### config.mk
export PLATFORM = ihp-sg13g2
export DESIGN_NAME = sonic_v1_15_pcs_eth_10g_mac_tx_st_stat_collector
export DESIGN_NICKNAME = d
export VERILOG_FILES = /design/src/rtl/sonic_v1_15_pcs_eth_10g_mac_tx_st_stat_collector.sv
export SDC_FILE = /design/constraint.sdc
export NUM_CORES = 1
export LEC_CHECK = 0
export BUFFER_PORTS_ARGS = -buffer_cell sg13g2_buf_2
export CELL_PAD_IN_SITES_DETAIL_PLACEMENT = 1
export CELL_PAD_IN_SITES_GLOBAL_PLACEMENT = 2
export CORE_MARGIN = 35
export CORE_UTILIZATION = 42
export DETAILED_ROUTE_END_ITERATION = 8
export GPL_ROUTABILITY_DRIVEN = 0
export PLACE_DENSITY_LB_ADDON = 0.1
export SETUP_SLACK_MARGIN = 0.05
export SLEW_MARGIN = 40
export SYNTH_ARGS = -nofsm -noshare
export SYNTH_HDL_FRONTEND = slang
export SYNTH_SLANG_ARGS = --single-unit
### constraint.sdc
create_clock -name clk -period 4.4 [get_ports clk]
set_input_delay 0.22 -clock clk [delete_from_list [all_inputs] [get_ports clk]]
set_output_delay 0.22 -clock clk [all_outputs]
set_load 0.01 [all_outputs]
### src/rtl/sonic_v1_15_pcs_eth_10g_mac_tx_st_stat_collector.sv
// TX Avalon-ST frame snooper: builds one statistics record per frame and queues it.
// Optional pause-frame detection is built when SONIC_TX_STAT_PAUSE_DETECT_EN is defined.
module sonic_v1_15_pcs_eth_10g_mac_tx_st_stat_collector #(
    parameter int MAX_FRAME_LEN = 1518,
    parameter int FIFO_DEPTH    = 4
) (
    input  logic        clk,
    input  logic        reset,
    input  logic        in_valid,
    input  logic        in_startofpacket,
    input  logic        in_endofpacket,
    input  logic [2:0]  in_empty,
    input  logic [63:0] in_data,
    input  logic [1:0]  in_error,
    output logic        out_valid,
    input  logic        out_ready,
    output logic [39:0] out_data,
    output logic [6:0]  out_error,
    output logic [15:0] out_drop_count
);
    localparam int          AW       = $clog2(FIFO_DEPTH);
    localparam logic [16:0] MAX_LEN  = 17'(MAX_FRAME_LEN);
    localparam logic [0:0]  IDLE     = 1'b0;
    localparam logic [0:0]  IN_FRAME = 1'b1;

    typedef struct packed {
        logic [15:0] len;
        logic        pause;
        logic        mcast;
        logic        bcast;
        logic [6:0]  err;
    } stat_rec_t;

    function automatic logic [15:0] sat_add(input logic [15:0] a, input logic [3:0] b);
        logic [16:0] s;
        s = {1'b0, a} + {13'b0, b};
        return s[16] ? 16'hFFFF : s[15:0];
    endfunction

    function automatic stat_rec_t mk_rec(input logic [15:0] len, input logic b, input logic m,
                                         input logic p, input logic crc, input logic phy);
        stat_rec_t r;
        r.len   = len;
        r.bcast = b;
        r.mcast = m;
        r.pause = p;
        r.err   = {phy, 2'b00, crc, 1'b0, ({1'b0, len} > MAX_LEN), (len < 16'd64)};
        return r;
    endfunction

    logic [0:0]  state_q;
    logic [15:0] len_q;
    logic        bcast_q, mcast_q, pause_q, pause_now;
    logic [3:0]  beat_bytes;
    logic [15:0] len_sop, len_cont;
    logic        sop_bcast, sop_mcast;
    logic        rec0_vld, rec1_vld;
    stat_rec_t   rec0, rec1;
    logic        unused_data;

    assign unused_data = ^in_data;
    assign beat_bytes  = in_endofpacket ? (4'd8 - {1'b0, in_empty}) : 4'd8;
    assign len_sop     = {12'b0, beat_bytes};
    assign len_cont    = sat_add(len_q, beat_bytes);
    assign sop_bcast   = (in_data[63:16] == 48'hFFFF_FFFF_FFFF);
    assign sop_mcast   = in_data[56] & ~sop_bcast;

`ifdef SONIC_TX_STAT_PAUSE_DETECT_EN
    logic pause_da_q, second_q, etype_pause;
    assign etype_pause = (in_data[31:16] == 16'h8808);
    // A frame closing on its second beat needs the ethertype verdict combinationally.
    assign pause_now   = second_q ? (pause_da_q & etype_pause) : pause_q;

    always_ff @(posedge clk or posedge reset) begin
        if (reset) begin
            pause_da_q <= 1'b0;
            pause_q    <= 1'b0;
            second_q   <= 1'b0;
        end else if (in_valid) begin
            if (in_startofpacket) begin
                pause_da_q <= (in_data[63:16] == 48'h0180_C200_0001);
                pause_q    <= 1'b0;
                second_q   <= ~in_endofpacket;
            end else if (state_q == IN_FRAME) begin
                second_q <= 1'b0;
                if (second_q) pause_q <= pause_da_q & etype_pause;
            end
        end
    end
`else
    assign pause_q   = 1'b0;
    assign pause_now = 1'b0;
`endif

    // rec0 is the earlier record; rec1 only exists for an abort beat that also ends the new frame.
    always_comb begin
        rec0_vld = 1'b0;
        rec1_vld = 1'b0;
        rec0     = '0;
        rec1     = '0;
        if (in_valid) begin
            if (in_startofpacket && state_q == IN_FRAME) begin
                rec0_vld = 1'b1;
                rec0     = mk_rec(len_q, bcast_q, mcast_q, pause_q, 1'b0, 1'b1);
                rec1_vld = in_endofpacket;
                rec1     = mk_rec(len_sop, sop_bcast, sop_mcast, 1'b0, in_error[1], in_error[0]);
            end else if (in_startofpacket) begin
                rec0_vld = in_endofpacket;
                rec0     = mk_rec(len_sop, sop_bcast, sop_mcast, 1'b0, in_error[1], in_error[0]);
            end else if (state_q == IN_FRAME && in_endofpacket) begin
                rec0_vld = 1'b1;
                rec0     = mk_rec(len_cont, bcast_q, mcast_q, pause_now, in_error[1], in_error[0]);
            end
        end
    end

    always_ff @(posedge clk or posedge reset) begin
        if (reset) begin
            state_q <= IDLE;
            len_q   <= '0;
            bcast_q <= 1'b0;
            mcast_q <= 1'b0;
        end else if (in_valid) begin
            if (in_startofpacket) begin
                state_q <= in_endofpacket ? IDLE : IN_FRAME;
                len_q   <= len_sop;
                bcast_q <= sop_bcast;
                mcast_q <= sop_mcast;
            end else if (state_q == IN_FRAME) begin
                len_q <= len_cont;
                if (in_endofpacket) state_q <= IDLE;
            end
        end
    end

    // Holding register: an occupied hold is older than anything built this cycle, so it writes first.
    logic      hold_vld_q, wr_vld;
    stat_rec_t hold_q, wr_rec;
    assign wr_vld = hold_vld_q | rec0_vld;
    assign wr_rec = hold_vld_q ? hold_q : rec0;

    always_ff @(posedge clk or posedge reset) begin
        if (reset) begin
            hold_vld_q <= 1'b0;
            hold_q     <= '0;
        end else if (hold_vld_q) begin
            hold_vld_q <= rec0_vld;
            hold_q     <= rec0;
        end else begin
            hold_vld_q <= rec1_vld;
            hold_q     <= rec1;
        end
    end

    stat_rec_t   mem [FIFO_DEPTH];
    stat_rec_t   head;
    logic [AW:0] wr_ptr, rd_ptr;
    logic        full, pop, fifo_wr, drop;

    assign full    = (wr_ptr[AW] != rd_ptr[AW]) && (wr_ptr[AW-1:0] == rd_ptr[AW-1:0]);
    assign pop     = out_valid & out_ready;
    assign fifo_wr = wr_vld & (~full | pop);
    assign drop    = wr_vld & full & ~pop;
    assign head    = mem[rd_ptr[AW-1:0]];

    assign out_valid = (wr_ptr != rd_ptr);
    assign out_data  = out_valid ? {21'b0, head.pause, head.mcast, head.bcast, head.len} : 40'b0;
    assign out_error = out_valid ? head.err : 7'b0;

    always_ff @(posedge clk) begin
        if (fifo_wr) mem[wr_ptr[AW-1:0]] <= wr_rec;
    end

    always_ff @(posedge clk or posedge reset) begin
        if (reset) begin
            wr_ptr         <= '0;
            rd_ptr         <= '0;
            out_drop_count <= '0;
        end else begin
            if (fifo_wr) wr_ptr <= wr_ptr + (AW+1)'(1);
            if (pop)     rd_ptr <= rd_ptr + (AW+1)'(1);
            if (drop && out_drop_count != 16'hFFFF) out_drop_count <= out_drop_count + 16'd1;
        end
    end
endmodule

Word level (Yosys, flattened, before mapping)

Memories as Yosys holds them, arrays and structs flattened.
Cells that the tools add are included.

Register bits: 68
Bits in writable memories: 104
Output and inout bits: 64
Memories kept: 1

Memory list:

| name | depth | width | read ports | clocked after Yosys merged registers in | write ports | RTL line | RTL |
|---|---|---|---|---|---|---|---|
| mem  | 4     | 26    | 1          | 0                                       | 1           | 155      | `stat_rec_t mem [FIFO_DEPTH];` |

$add $sub $neg: 5
Magnitude comparators: 6
Equal/unequal tests: 5
Mux-type cells: 26
Bitwise operators: 10
Reductions and logical operators: 7

Operators with widths:

| cell                    | number |
|---|---|
| $mux W26                | 6 |
| $eq A48 B48 Y1 const B  | 1 |
| $mux W16                | 3 |
| $gt A16 B11 Y1 const B  | 2 |
| $lt A16 B7 Y1 const B   | 2 |
| $mux W14                | 2 |
| $mux W19                | 1 |
| $add A16 B4 Y17         | 1 |
| $add A16 B1 Y16 const B | 1 |
| $ne A16 B16 Y1 const B  | 1 |
| $mux W1                 | 12 |
| $gt A4 B11 Y1 const B   | 1 |
| $lt A4 B7 Y1 const B    | 1 |
| $mux W7                 | 1 |
| $add A3 B1 Y3 const B   | 2 |
| $and A1 B1 Y1           | 5 |
| $logic_and A1 B1 Y1     | 4 |
| $mux W4                 | 1 |
| $reduce_and A2 Y1       | 2 |
| $sub A4 B3 Y4 const A   | 1 |
| $ne A3 B3 Y1            | 1 |
| $not A1 Y1              | 3 |
| $eq A2 B2 Y1            | 1 |
| $or A1 B1 Y1            | 2 |
| 2 further kinds         | 2 |

Depth between registers and ports, before layout

Gate-level depths: netlist of the first run.

Depth in word-level cells: 10
Mapped depth: 12
Gate-level depth less buffers: 8

Worst setup path after synthesis of the first run

Ideal clock, no wire load.

Path kind: input to register
From: input port in_empty[1]
To: memory mem[0][1] (netlist name)
Data arrival time: 1.483 ns
Setup slack: 2.790 ns
Cell stages on the path: 11
Path buffers: 3
Cells stage by stage: buf_8 o21ai_1 nor3_1 a221oi_1 buf_8 buf_16 o21ai_1 a221oi_1 a221oi_1 o21ai_1 o21ai_1

Cells in the longest elaborated chain, start to end: 10

Ends and longest elaborated chain:

| what            | RTL line | RTL |
|---|---|---|
| start, declared | 12       | `input logic [2:0] in_empty,` |
| $sub A4 B3 Y4 * | 62       | `assign beat_bytes = in_endofpacket ? (4'd8 - {1'b0, in_empty}) : 4'd8;` |
| $mux W4 *       | 62       |  |
| $add A16 B4 Y17 | 36       | `s = {1'b0, a} + {13'b0, b};` |
| $mux W16        | 37       | `return s[16] ? 16'hFFFF : s[15:0];` |
| $gt A16 B11 Y1  | 47       | `r.err = {phy, 2'b00, crc, 1'b0, ({1'b0, len} > MAX_LEN), (len < 16'd64)};` |
| $mux W26        | 110      | `end else if (state_q == IN_FRAME && in_endofpacket) begin` |
| $mux W26 *      | 107      | `end else if (in_startofpacket) begin` |
| $mux W26 *      | 102      | `if (in_startofpacket && state_q == IN_FRAME) begin` |
| $mux W26 *      | 101      | `if (in_valid) begin` |
| $mux W26 *      | 140      | `assign wr_rec = hold_vld_q ? hold_q : rec0;` |
| end, declared   | 155      |  |

Every way passes the cells marked *; elsewhere a longest branch is shown, timed or not.

Worst setup path in the final report of the first run

From: register rd_ptr[0]
To: output port out_data[5]

Cells in the longest elaborated chain, start to end: 2

Ends and longest elaborated chain:

| what                                           | RTL line | RTL |
|---|---|---|
| start, declared                                | 157      | `logic [AW:0] wr_ptr, rd_ptr;` |
| start signal, assigned                         | 181      | `if (pop) rd_ptr <= rd_ptr + (AW+1)'(1);` |
| $mem_v2 Z4 W26 or $ne A3 B3 Y1 (tied branches) | -        |  |
| $mux W19 *                                     | 167      | `assign out_data = out_valid ? {21'b0, head.pause, head.mcast, head.bcast, head.len} : 40'b0;` |
| end, declared                                  | 17       | `output logic [39:0] out_data,` |

Marked as above.

==> impl_metrics.toml, run 1 <==
[run_status]
outcome = "finished, violations left"
violations = "max-fanout violations"

[cts]
clockRootBuffer = "buf_8"
htreeDepth = 5
cts_buffer_depth = 3
cts_made_buffers = 49
clock-sinks = 152
clk_latency_ns = 0.37
cts_tree = "done"
clkSlewWorstSetupHoldPaths_ns = 0.03
cts_resized = 0

[worst_setup_path]
crit_arrival_ns = 2.41
worstPathRequired_ns = 4.18
crit_path_max_fanout = 8
endpoint_kind = "primary output"
startpoint_type = "flop"
path_class = "reg -> out"

[power]
total_leakage_power_nw = 1086
p_per_area_nw_per_um2 = 271.3
p_seq_share_pct = 47.8
p_comb_share_pct = 20.0
p_sw_mw = 1.018
pwr-share-clk_pct = 32.2
swShare_pct = 20.93
peakVddDrop_uv = 3462
p_int_mw = 3.844

[routing]
postRouteAntennaNets = 0
drt_first_pass_iters = 4
drt-metal2-wl_mm = 18.48
wl_per_cell_um = 32.42
viasPerCell = 6.045
routed_wl_mm = 34.33
wl_metal4_um = 228
dr.first_iter.drc_count = 311
drc = 0
wl_metal3_mm = 15.62
vias = 6402

[synth]
syn_avg_cell_area_sq_um = 18.27
yosysUniqueCellTypes = 37
yosysWarningCount = 1
synth_seq_cells = 152
ys.flop_type = "dfrbpq_1"
syn_area_sq_um = 15030
ys_seq_area_share_pct = 49.54
syn_inst = 823

[timing]
setup_viol = 0
max_freq_mhz = 379.7
skew_ns = 0.007739
slew_viol_final = 0
finalCritPeriodShare_pct = 59.86
period_needed_ns = 2.634
slew_headroom_pct = 76.42
grt_setup_unrepaired = "no"
drv_fanout = 1
hold_viol_final = 0
tightest_slew_ns = 0.5913
tns_ns = 0

[floorplanning]
nWellTaps = 0
die_x_um = 259.2
start_util_pct = 42.91
die_h_um = 259.2
core_area_sq_um = 35030
ios = 139
rows = 49
dieArea_sq_um = 67180

[place]
post-dp-hpwl_mm = 27.23
port_buffers = 97

[global_routing]
track_usage_pct = 6.792
grt_overflow = 0
grt_pass1_wl_mm = 52.08
grt_pass1_vias = 7052
antenna_found_initial = 0
grt_max_degree = 17

[finish]
layout-drive-gt1-share_pct = 14.45
n_antenna_cell = 0
fin_nets = 1128
final_util_pct = 51.16
area_growth_pct = 19.22

[run]
cap_violations = 0

[min_path]
hold_class = "in -> reg"
cells by family (layout without fill, tap and decap cells):
family,count (synthesis),in the layout,share of synthesized area (%)
other,2,113,0.09657
xor gates and xnor gates,28,28,2.704
buffers and inverters,129,254,6.796
muxes,107,107,15.84
AOI/OAI and AO/OA,142,142,9.518
DFF,152,152,49.54
and+or+nand+nor,263,263,15.51
repair_timing:
item / CTS / global route
setup buffers: 0 / 0
hold endpoints to repair: 1 / 0
setup endpoints to repair: 0 / 0
hold buffers: 1 / 0
Yosys cell counts (2+ instances only):
library cell / number / share of area [%]
a22oi_1: 25 / 1.8
or3_1: 2 / 0.17
or4_1: 3 / 0.29
nor4_2: 2 / 0.29
buf_4: 3 / 0.29
xnor2_1: 19 / 1.8
buf_2: 19 / 1.1
nand4_1: 21 / 1.5
a21oi_1: 26 / 1.6
buf_1: 70 / 3.4
nor3_1: 19 / 1.1
a21oi_2: 2 / 0.19
a21o_1: 15 / 1.3
o21ai_1: 68 / 4.1
buf_8: 3 / 0.47
nor2b_1: 8 / 0.48
xor2_1: 9 / 0.87
nand3_1: 22 / 1.3
mux2_1: 85 / 10
nor2_1: 38 / 1.8
nand2_1: 67 / 3.2
a221oi_1: 6 / 0.58
nand2b_1: 12 / 0.72
dfrbpq_1: 152 / 50
mux4_1: 22 / 5.6
and2_1: 42 / 2.5
nor4_1: 8 / 0.58
and3_1: 2 / 0.17
and4_1: 3 / 0.29
or2_1: 12 / 0.72
inv_1: 32 / 1.2
critical path, cell delays in order, from the launching register on:
cell	delay, ns
dfrbpq_1	0.19
buf_1	0.27
buf_1	0.36
buf_1	0.41
buf_1	0.32
mux4_1	0.31
and2_1	0.09
buf_2	0.08
power groups by stage:
stage          registers [mW]  clock network [mW]  logic (mW)
2_1_floorplan            2.30                   0       0.754
3_3_place_gp             2.32                   0       0.965
3_5_place_dp             2.34                   0       0.987
4_1_cts                  2.33                1.58       0.994
5_1_grt                  2.34                1.65        1.07
6_report                 2.32                1.57       0.974
cell type report:
cell class                 count  area, sq um
timing repair buffer         164         1375
fill                        2270        17110
inverter                      33        181.4
sequential                   152         7446
multi-input combinational    540         6550
clock inverter                 8        43.55
tie                          113        820.1
clock buffer                  49         1504
through the flow:
step	worst slack [ns]	total power, mW	hold WS [ns]	area (sq um)	instances
3_3_place_gp	2.056	3.289	0.2718	16360	1001
6_report	1.766	4.862	0.05149	17920	1059
3_5_place_dp	1.961	3.327	0.2816	16360	1001
4_1_cts	1.674	4.902	0.02695	17920	1059
2_1_floorplan	2.790	3.051	0.2622	15840	934
5_1_grt	1.581	5.063	0.04134	17920	1059
final timing paths:
| path | cells past startpoint | start | end | slack (ns) |
|---|---|---|---|---|
| setup reg to reg | 10 | len_q[2] | mem[3][10] | 2.11 |
| setup / recovery | 7 | rd_ptr[0] | out_data[5] | 1.77 |
| max in group asynchronous | 6 | reset | hold_q[18] | 3.27 |
| min in group asynchronous | 2 | reset | out_drop_count[7] | 0.13 |
| hold / removal | 3 | out_ready | rd_ptr[0] | 0.05 |
| hold reg to reg | 2 | mem[2][7] | mem[2][7] | 0.29 |
per-layer routing:
layer,GRT usage (%),part of all wire (%),vias up
Metal5,0,0.020,-
Metal4,0.03225,0.66,2
Metal3,11.12,45,50
Metal2,16.55,54,2995
Metal1,-,-,3355
placed cells by master (no fill, tap or decap), types with 25 or more instances in the layout:
master	count
inv_1	40
nand2_1	67
mux2_1	85
a21oi_1	26
dfrbpq_1	152
tielo	25
buf_2	97
o21ai_1	68
buf_8	33
nor2_1	38
a22oi_1	25
tiehi	88
and2_1	42
buf_1	66
state kept, by name (all words and copies together), names as in the netlist:
register	flops
mcast_q	1
hold_q	22
mem	88
state_q	1
wr_ptr	3
hold_vld_q	1
rd_ptr	3
bcast_q	1
out_drop_count	16
len_q	16
(Power assumes the default switching activity.)
==> run 2: changes to the inputs <==
--- a/config.mk
+++ b/config.mk
@@ -9,7 +9,7 @@
 export CELL_PAD_IN_SITES_DETAIL_PLACEMENT = 1
 export CELL_PAD_IN_SITES_GLOBAL_PLACEMENT = 2
 export CORE_MARGIN = 35
-export CORE_UTILIZATION = 42
+export CORE_UTILIZATION = 39
 export DETAILED_ROUTE_END_ITERATION = 8
 export GPL_ROUTABILITY_DRIVEN = 0
 export PLACE_DENSITY_LB_ADDON = 0.1
==> constraint.sdc (replaced) <==
create_clock -name clk -period 2.6 [get_ports clk]
set_input_delay 0.13 -clock clk [delete_from_list [all_inputs] [get_ports clk]]
set_output_delay 0.13 -clock clk [all_outputs]
set_load 0.01 [all_outputs]
==> run 2 against run 1 <==
  * The flow still finishes with violations (max-fanout violations)
  * Via count is 0.53% higher
  * Combinational power is 67% higher
  * Hold slack worse by 0.018 ns
  * Non-clock buffer count is 9 higher
  * Routed wire length is 0.16% higher
  * Final area is 0.58% higher
  * Sequential power is 71% higher
  * Critical path depth is 3 higher
  * Critical endpoint is now mem[1][0]
==> impl_metrics.toml, run 2 (synthesized netlist as in run 1, its figures left out) <==
[timing]
setup_viol = 0
slew_headroom_pct = 73.77
period_needed_ns = 2.326
slew_viol_final = 0
hold_viol_final = 0
grt_setup_unrepaired = "no"
tns_ns = 0
hold-worst-slack_ns = 0.03399
drv_fanout = 1
max_freq_mhz = 429.8
finalCritPeriodShare_pct = 89.48
skew_ns = 0.007005
tightest_slew_ns = 0.6578

[finish]
n_antenna_cell = 0
final_util_pct = 47.74
final_common_cell = "dfrbpq_1"
seqCellArea_sq_um = 7446
multi_input_area_sq_um = 6550
largest_reg_flops = 88
fillCellCount = 2480
area_growth_pct = 19.90
layout-drive-gt1-share_pct = 14.61
final_cell_mix = "dfrbpq_1 (152), buf_2 (99), tiehi (88)"
fin_nets = 1137

[run_status]
outcome = "finished, violations left"
violations = "max-fanout violations"

[routing]
viasPerCell = 6.026
vias = 6436
dr.first_iter.drc_count = 207
postRouteAntennaNets = 0
wl_per_cell_um = 32.20
drc = 0
drt_first_pass_iters = 4
routed_wl_mm = 34.39

[worst_setup_path]
worstPathRequired_ns = 2.85
path_class = "reg -> reg"
crit_arrival_ns = 2.57
startpoint_type = "flop"
endpoint_kind = "flop"
crit_path_max_fanout = 8

[global_routing]
track_usage_pct = 6.394
grt_pass1_vias = 7150
grt_max_degree = 17
grt_pass1_wl_mm = 52.03
antenna_found_initial = 0
grt_overflow = 0

[floorplanning]
die_x_um = 266.3
rows = 51
start_util_pct = 39.82
dieArea_sq_um = 70930
core_area_sq_um = 37750
ios = 139
nWellTaps = 0
die_h_um = 266.3

[min_path]
hold_class = "in -> reg"

[cts]
clkSlewWorstSetupHoldPaths_ns = 0.03
cts_tree = "done"
cts_buffer_depth = 3
clockRootBuffer = "buf_8"
htreeDepth = 5
post-cts-setup-buffers = 0
cts_made_buffers = 49
clk_latency_ns = 0.37
clock-sinks = 152

[run]
cap_violations = 0

[place]
post-dp-hpwl_mm = 27.15
port_buffers = 97

[power]
p_per_area_nw_per_um2 = 456.7
peakVddDrop_uv = 6531
total_leakage_power_nw = 1249
==> run 2: changes by cell type in the layout (fill, tap and decap cells not counted), sizes merged <==
cell / delta
buf: +6
dlygate4sd3: +3
==> run 2: layer usage <==
metal | global-route usage, % | wire [um]
Metal2 | 14.87 | 17660
Metal4 | 0 | 172
Metal3 | 11.06 | 16560
Metal5 | 0 | 0
==> run 2: timing repair <==
item                       CTS  global route
setup endpoints to repair    0             0
gates resized for setup      0             0
hold endpoints to repair     7             0
hold buffers                 4             0
==> run 2: final timing paths <==
path,start,to,slack [ns],cells past startpoint
min in group asynchronous,reset,mcast_q,0.04,2
worst max-delay path,len_q[2],mem[1][0],0.27,10
worst min-delay path,in_valid,hold_q[0],0.03,3
max in group asynchronous,reset,hold_q[17],1.86,5
worst min register to register,mem[0][3],mem[0][3],0.28,2
worst max register to register,len_q[2],mem[1][0],0.27,10
==> run 2: power by group <==
part           total (mW)  switching (mW)  internal (mW)
combinational        1.63           0.707          0.919
clock                2.65           0.816           1.83
sequential           3.96           0.200           3.76
total                8.23            1.72           6.51
==> run 2: layout make-up <==
cell class | count | share of cell area (%)
Tie cell | 113 | 4.550
Multi-Input combinational cell | 540 | 36.34
Inverter | 33 | 1.007
Clock inverter | 8 | 0.2416
Timing Repair Buffer | 173 | 8.204
Clock buffer | 49 | 8.345
Sequential cell | 152 | 41.31
==> run 2: critical path, cell delays in order, from the launching register on <==
cell      delay (ns)
dfrbpq_1        0.28
xor2_1          0.15
nor3_1          0.06
a221oi_1        0.45
buf_1           0.24
buf_1           0.14
nor2_1          0.10
nor3_1          0.18
a22oi_1         0.17
o21ai_1         0.26
mux2_1          0.16
==> run 2: metrics by stage <==
| step | instances | setup WS, ns | power (mW) | instance area (sq um) |
|---|---|---|---|---|
| final | 1068 | 0.2735 | 8.231 | 18020 |
| after CTS | 1068 | 0.2228 | 8.299 | 18020 |
| after global placement | 1007 | 0.3266 | 5.577 | 16410 |
| after floorplan | 934 | 1.055 | 5.163 | 15840 |
| after global routing | 1068 | 0.08835 | 8.564 | 18020 |
| after detailed placement | 1007 | 0.2397 | 5.631 | 16410 |
==> run 3: changes to the inputs <==
==> constraint.sdc (replaced) <==
create_clock -name clk -period 2.4 [get_ports clk]
set_input_delay 0.12 -clock clk [delete_from_list [all_inputs] [get_ports clk]]
set_output_delay 0.12 -clock clk [all_outputs]
set_load 0.01 [all_outputs]
==> run 3 against run 2 <==
  * The run still ends with max-fanout violations unresolved
  * Fmax rose by 6.2%
  * Non-clock buffer count rose by 3
  * Clock-buffer cell count did not move
  * Sequential cell count did not move
  * Combinational power rose by 8%
  * First-iteration DRC count rose by 30%
  * Critical path type unchanged
  * Utilization rose by 0.091 points
  * Clock skew rose by 0.0021 ns
==> impl_metrics.toml, run 3 (synthesized netlist as in run 1, its figures left out) <==
[run_status]
outcome = "finished, violations left"
violations = "max-fanout violations"

[worst_setup_path]
crit_path_max_fanout = 8
crit_arrival_ns = 2.43
critPathSlowestCell = "a221oi_1"
cpPeakStageDelay_ns = 0.35
crit_buf_inv = 1
path_class = "reg -> reg"
path_delay_family = "compound AO/OA/AOI/OAI gates"
worstPathRequired_ns = 2.64
endpoint_kind = "flop"
cp_cell_sequence = "xor2_1 > nor3_1 > a221oi_1 > buf_2 > or4_1 > o21ai_1 > a221oi_1 > o21ai_1 > o21ai_1"
crit_top_cell = "o21ai_1"
startpoint_type = "flop"

[routing]
drt-metal2-wl_mm = 17.89
drc = 0
vias = 6460
wl_metal4_um = 329
drt_first_pass_iters = 4
postRouteAntennaNets = 0
viasPerCell = 6.032
dr.first_iter.drc_count = 270
wl_metal3_mm = 16.19
highest_layer = "Metal5"
wl_per_cell_um = 32.13
routed_wl_mm = 34.41

[finish]
largest_reg_flops = 88
final_cell_mix = "dfrbpq_1 (152), buf_2 (102), tiehi (88)"
fin_nets = 1140
final_util_pct = 47.83
fillCellCount = 2479
final_common_cell = "dfrbpq_1"
multi_input_area_sq_um = 6557
area_growth_pct = 20.13
layout-drive-gt1-share_pct = 14.94
n_antenna_cell = 0
seqCellArea_sq_um = 7446

[timing]
skew_ns = 0.009122
max_freq_mhz = 456.3
slew_headroom_pct = 82.27
finalCritPeriodShare_pct = 91.31
drv_fanout = 1
setup_viol = 0
hold_viol_final = 0
slew_viol_final = 0
period_needed_ns = 2.191
tightest_slew_ns = 0.4446
grt_setup_unrepaired = "no"
tns_ns = 0

[floorplanning]
rows = 51
die_h_um = 266.3
nWellTaps = 0
die_x_um = 266.3
core_area_sq_um = 37750
dieArea_sq_um = 70930
start_util_pct = 39.82
ios = 139

[cts]
cts_made_buffers = 49
htreeDepth = 5
clk_latency_ns = 0.37
cts_tree = "done"
clkSlewWorstSetupHoldPaths_ns = 0.03
clockRootBuffer = "buf_8"
cts_buffer_depth = 3
clock-sinks = 152

[power]
p_per_area_nw_per_um2 = 492.2
peakVddDrop_uv = 5396
total_leakage_power_nw = 1246

[global_routing]
antenna_found_initial = 0
grt_pass1_vias = 7044
track_usage_pct = 6.463
grt_max_degree = 17
grt_pass1_wl_mm = 52.19
grt_overflow = 0

[min_path]
hold_class = "in -> reg"

[place]
port_buffers = 97
post-dp-hpwl_mm = 27.39

[run]
cap_violations = 0
## run 3: what timing repair did
action,CTS,global route
setup buffers,0,2
hold buffers,4,0
hold endpoints to repair,7,0
endpoints found under the setup margin,0,24
resized for setup,0,1
## run 3: worst paths after layout
check / startpoint / to / slack, ns / cells past startpoint
setup / recovery: len_q[2] / mem[1][1] / 0.21 / 9
hold / removal: in_startofpacket / len_q[0] / 0.06 / 4
setup reg to reg: len_q[2] / mem[1][1] / 0.21 / 9
hold reg to reg: mem[0][3] / mem[0][3] / 0.28 / 2
max in group asynchronous: reset / hold_q[14] / 1.60 / 5
min in group asynchronous: reset / out_drop_count[13] / 0.07 / 2
## run 3: metrics by stage
step           worst slack (ns)  power (mW)  hold WS (ns)  cells  cell area, sq um
2_1_floorplan            0.8555       5.594        0.2065    934             15840
3_3_place_gp             0.1814       6.036        0.2723   1008             16420
3_5_place_dp             0.1701       6.092        0.2772   1008             16420
4_1_cts                  0.1646       8.975       0.04954   1069             18040
5_1_grt                 0.05162       9.278       0.07371   1071             18060
6_report                 0.2086       8.888       0.05762   1071             18060
## run 3: cell type report
| type | instances | area share (%) |
|---|---|---|
| clock buffers | 49 | 8.329 |
| clock inverters | 8 | 0.2411 |
| inverters | 33 | 1.005 |
| multi-input cells | 540 | 36.31 |
| flip-flops and latches | 152 | 41.23 |
| tie cells | 113 | 4.541 |
| repair buffers | 176 | 8.339 |
## run 3: metal layers
metal | vias up | global-route usage [%]
Metal2 | 3024 | 15.28
Metal3 | 61 | 10.97
Metal4 | 2 | 0
Metal5 | - | 0
Metal1 | 3373 | -
## run 3: power by group
part | internal, mW | switching [mW]
combinational | 0.999 | 0.764
clock | 1.98 | 0.865
sequential | 4.07 | 0.204
total | 7.05 | 1.83
## run 3: tightest hold or removal path, cell delays in order
cell and delay (ns):
buf_2 0.09, a22oi_1 0.08, nor2_1 0.06, a21oi_1 0.04
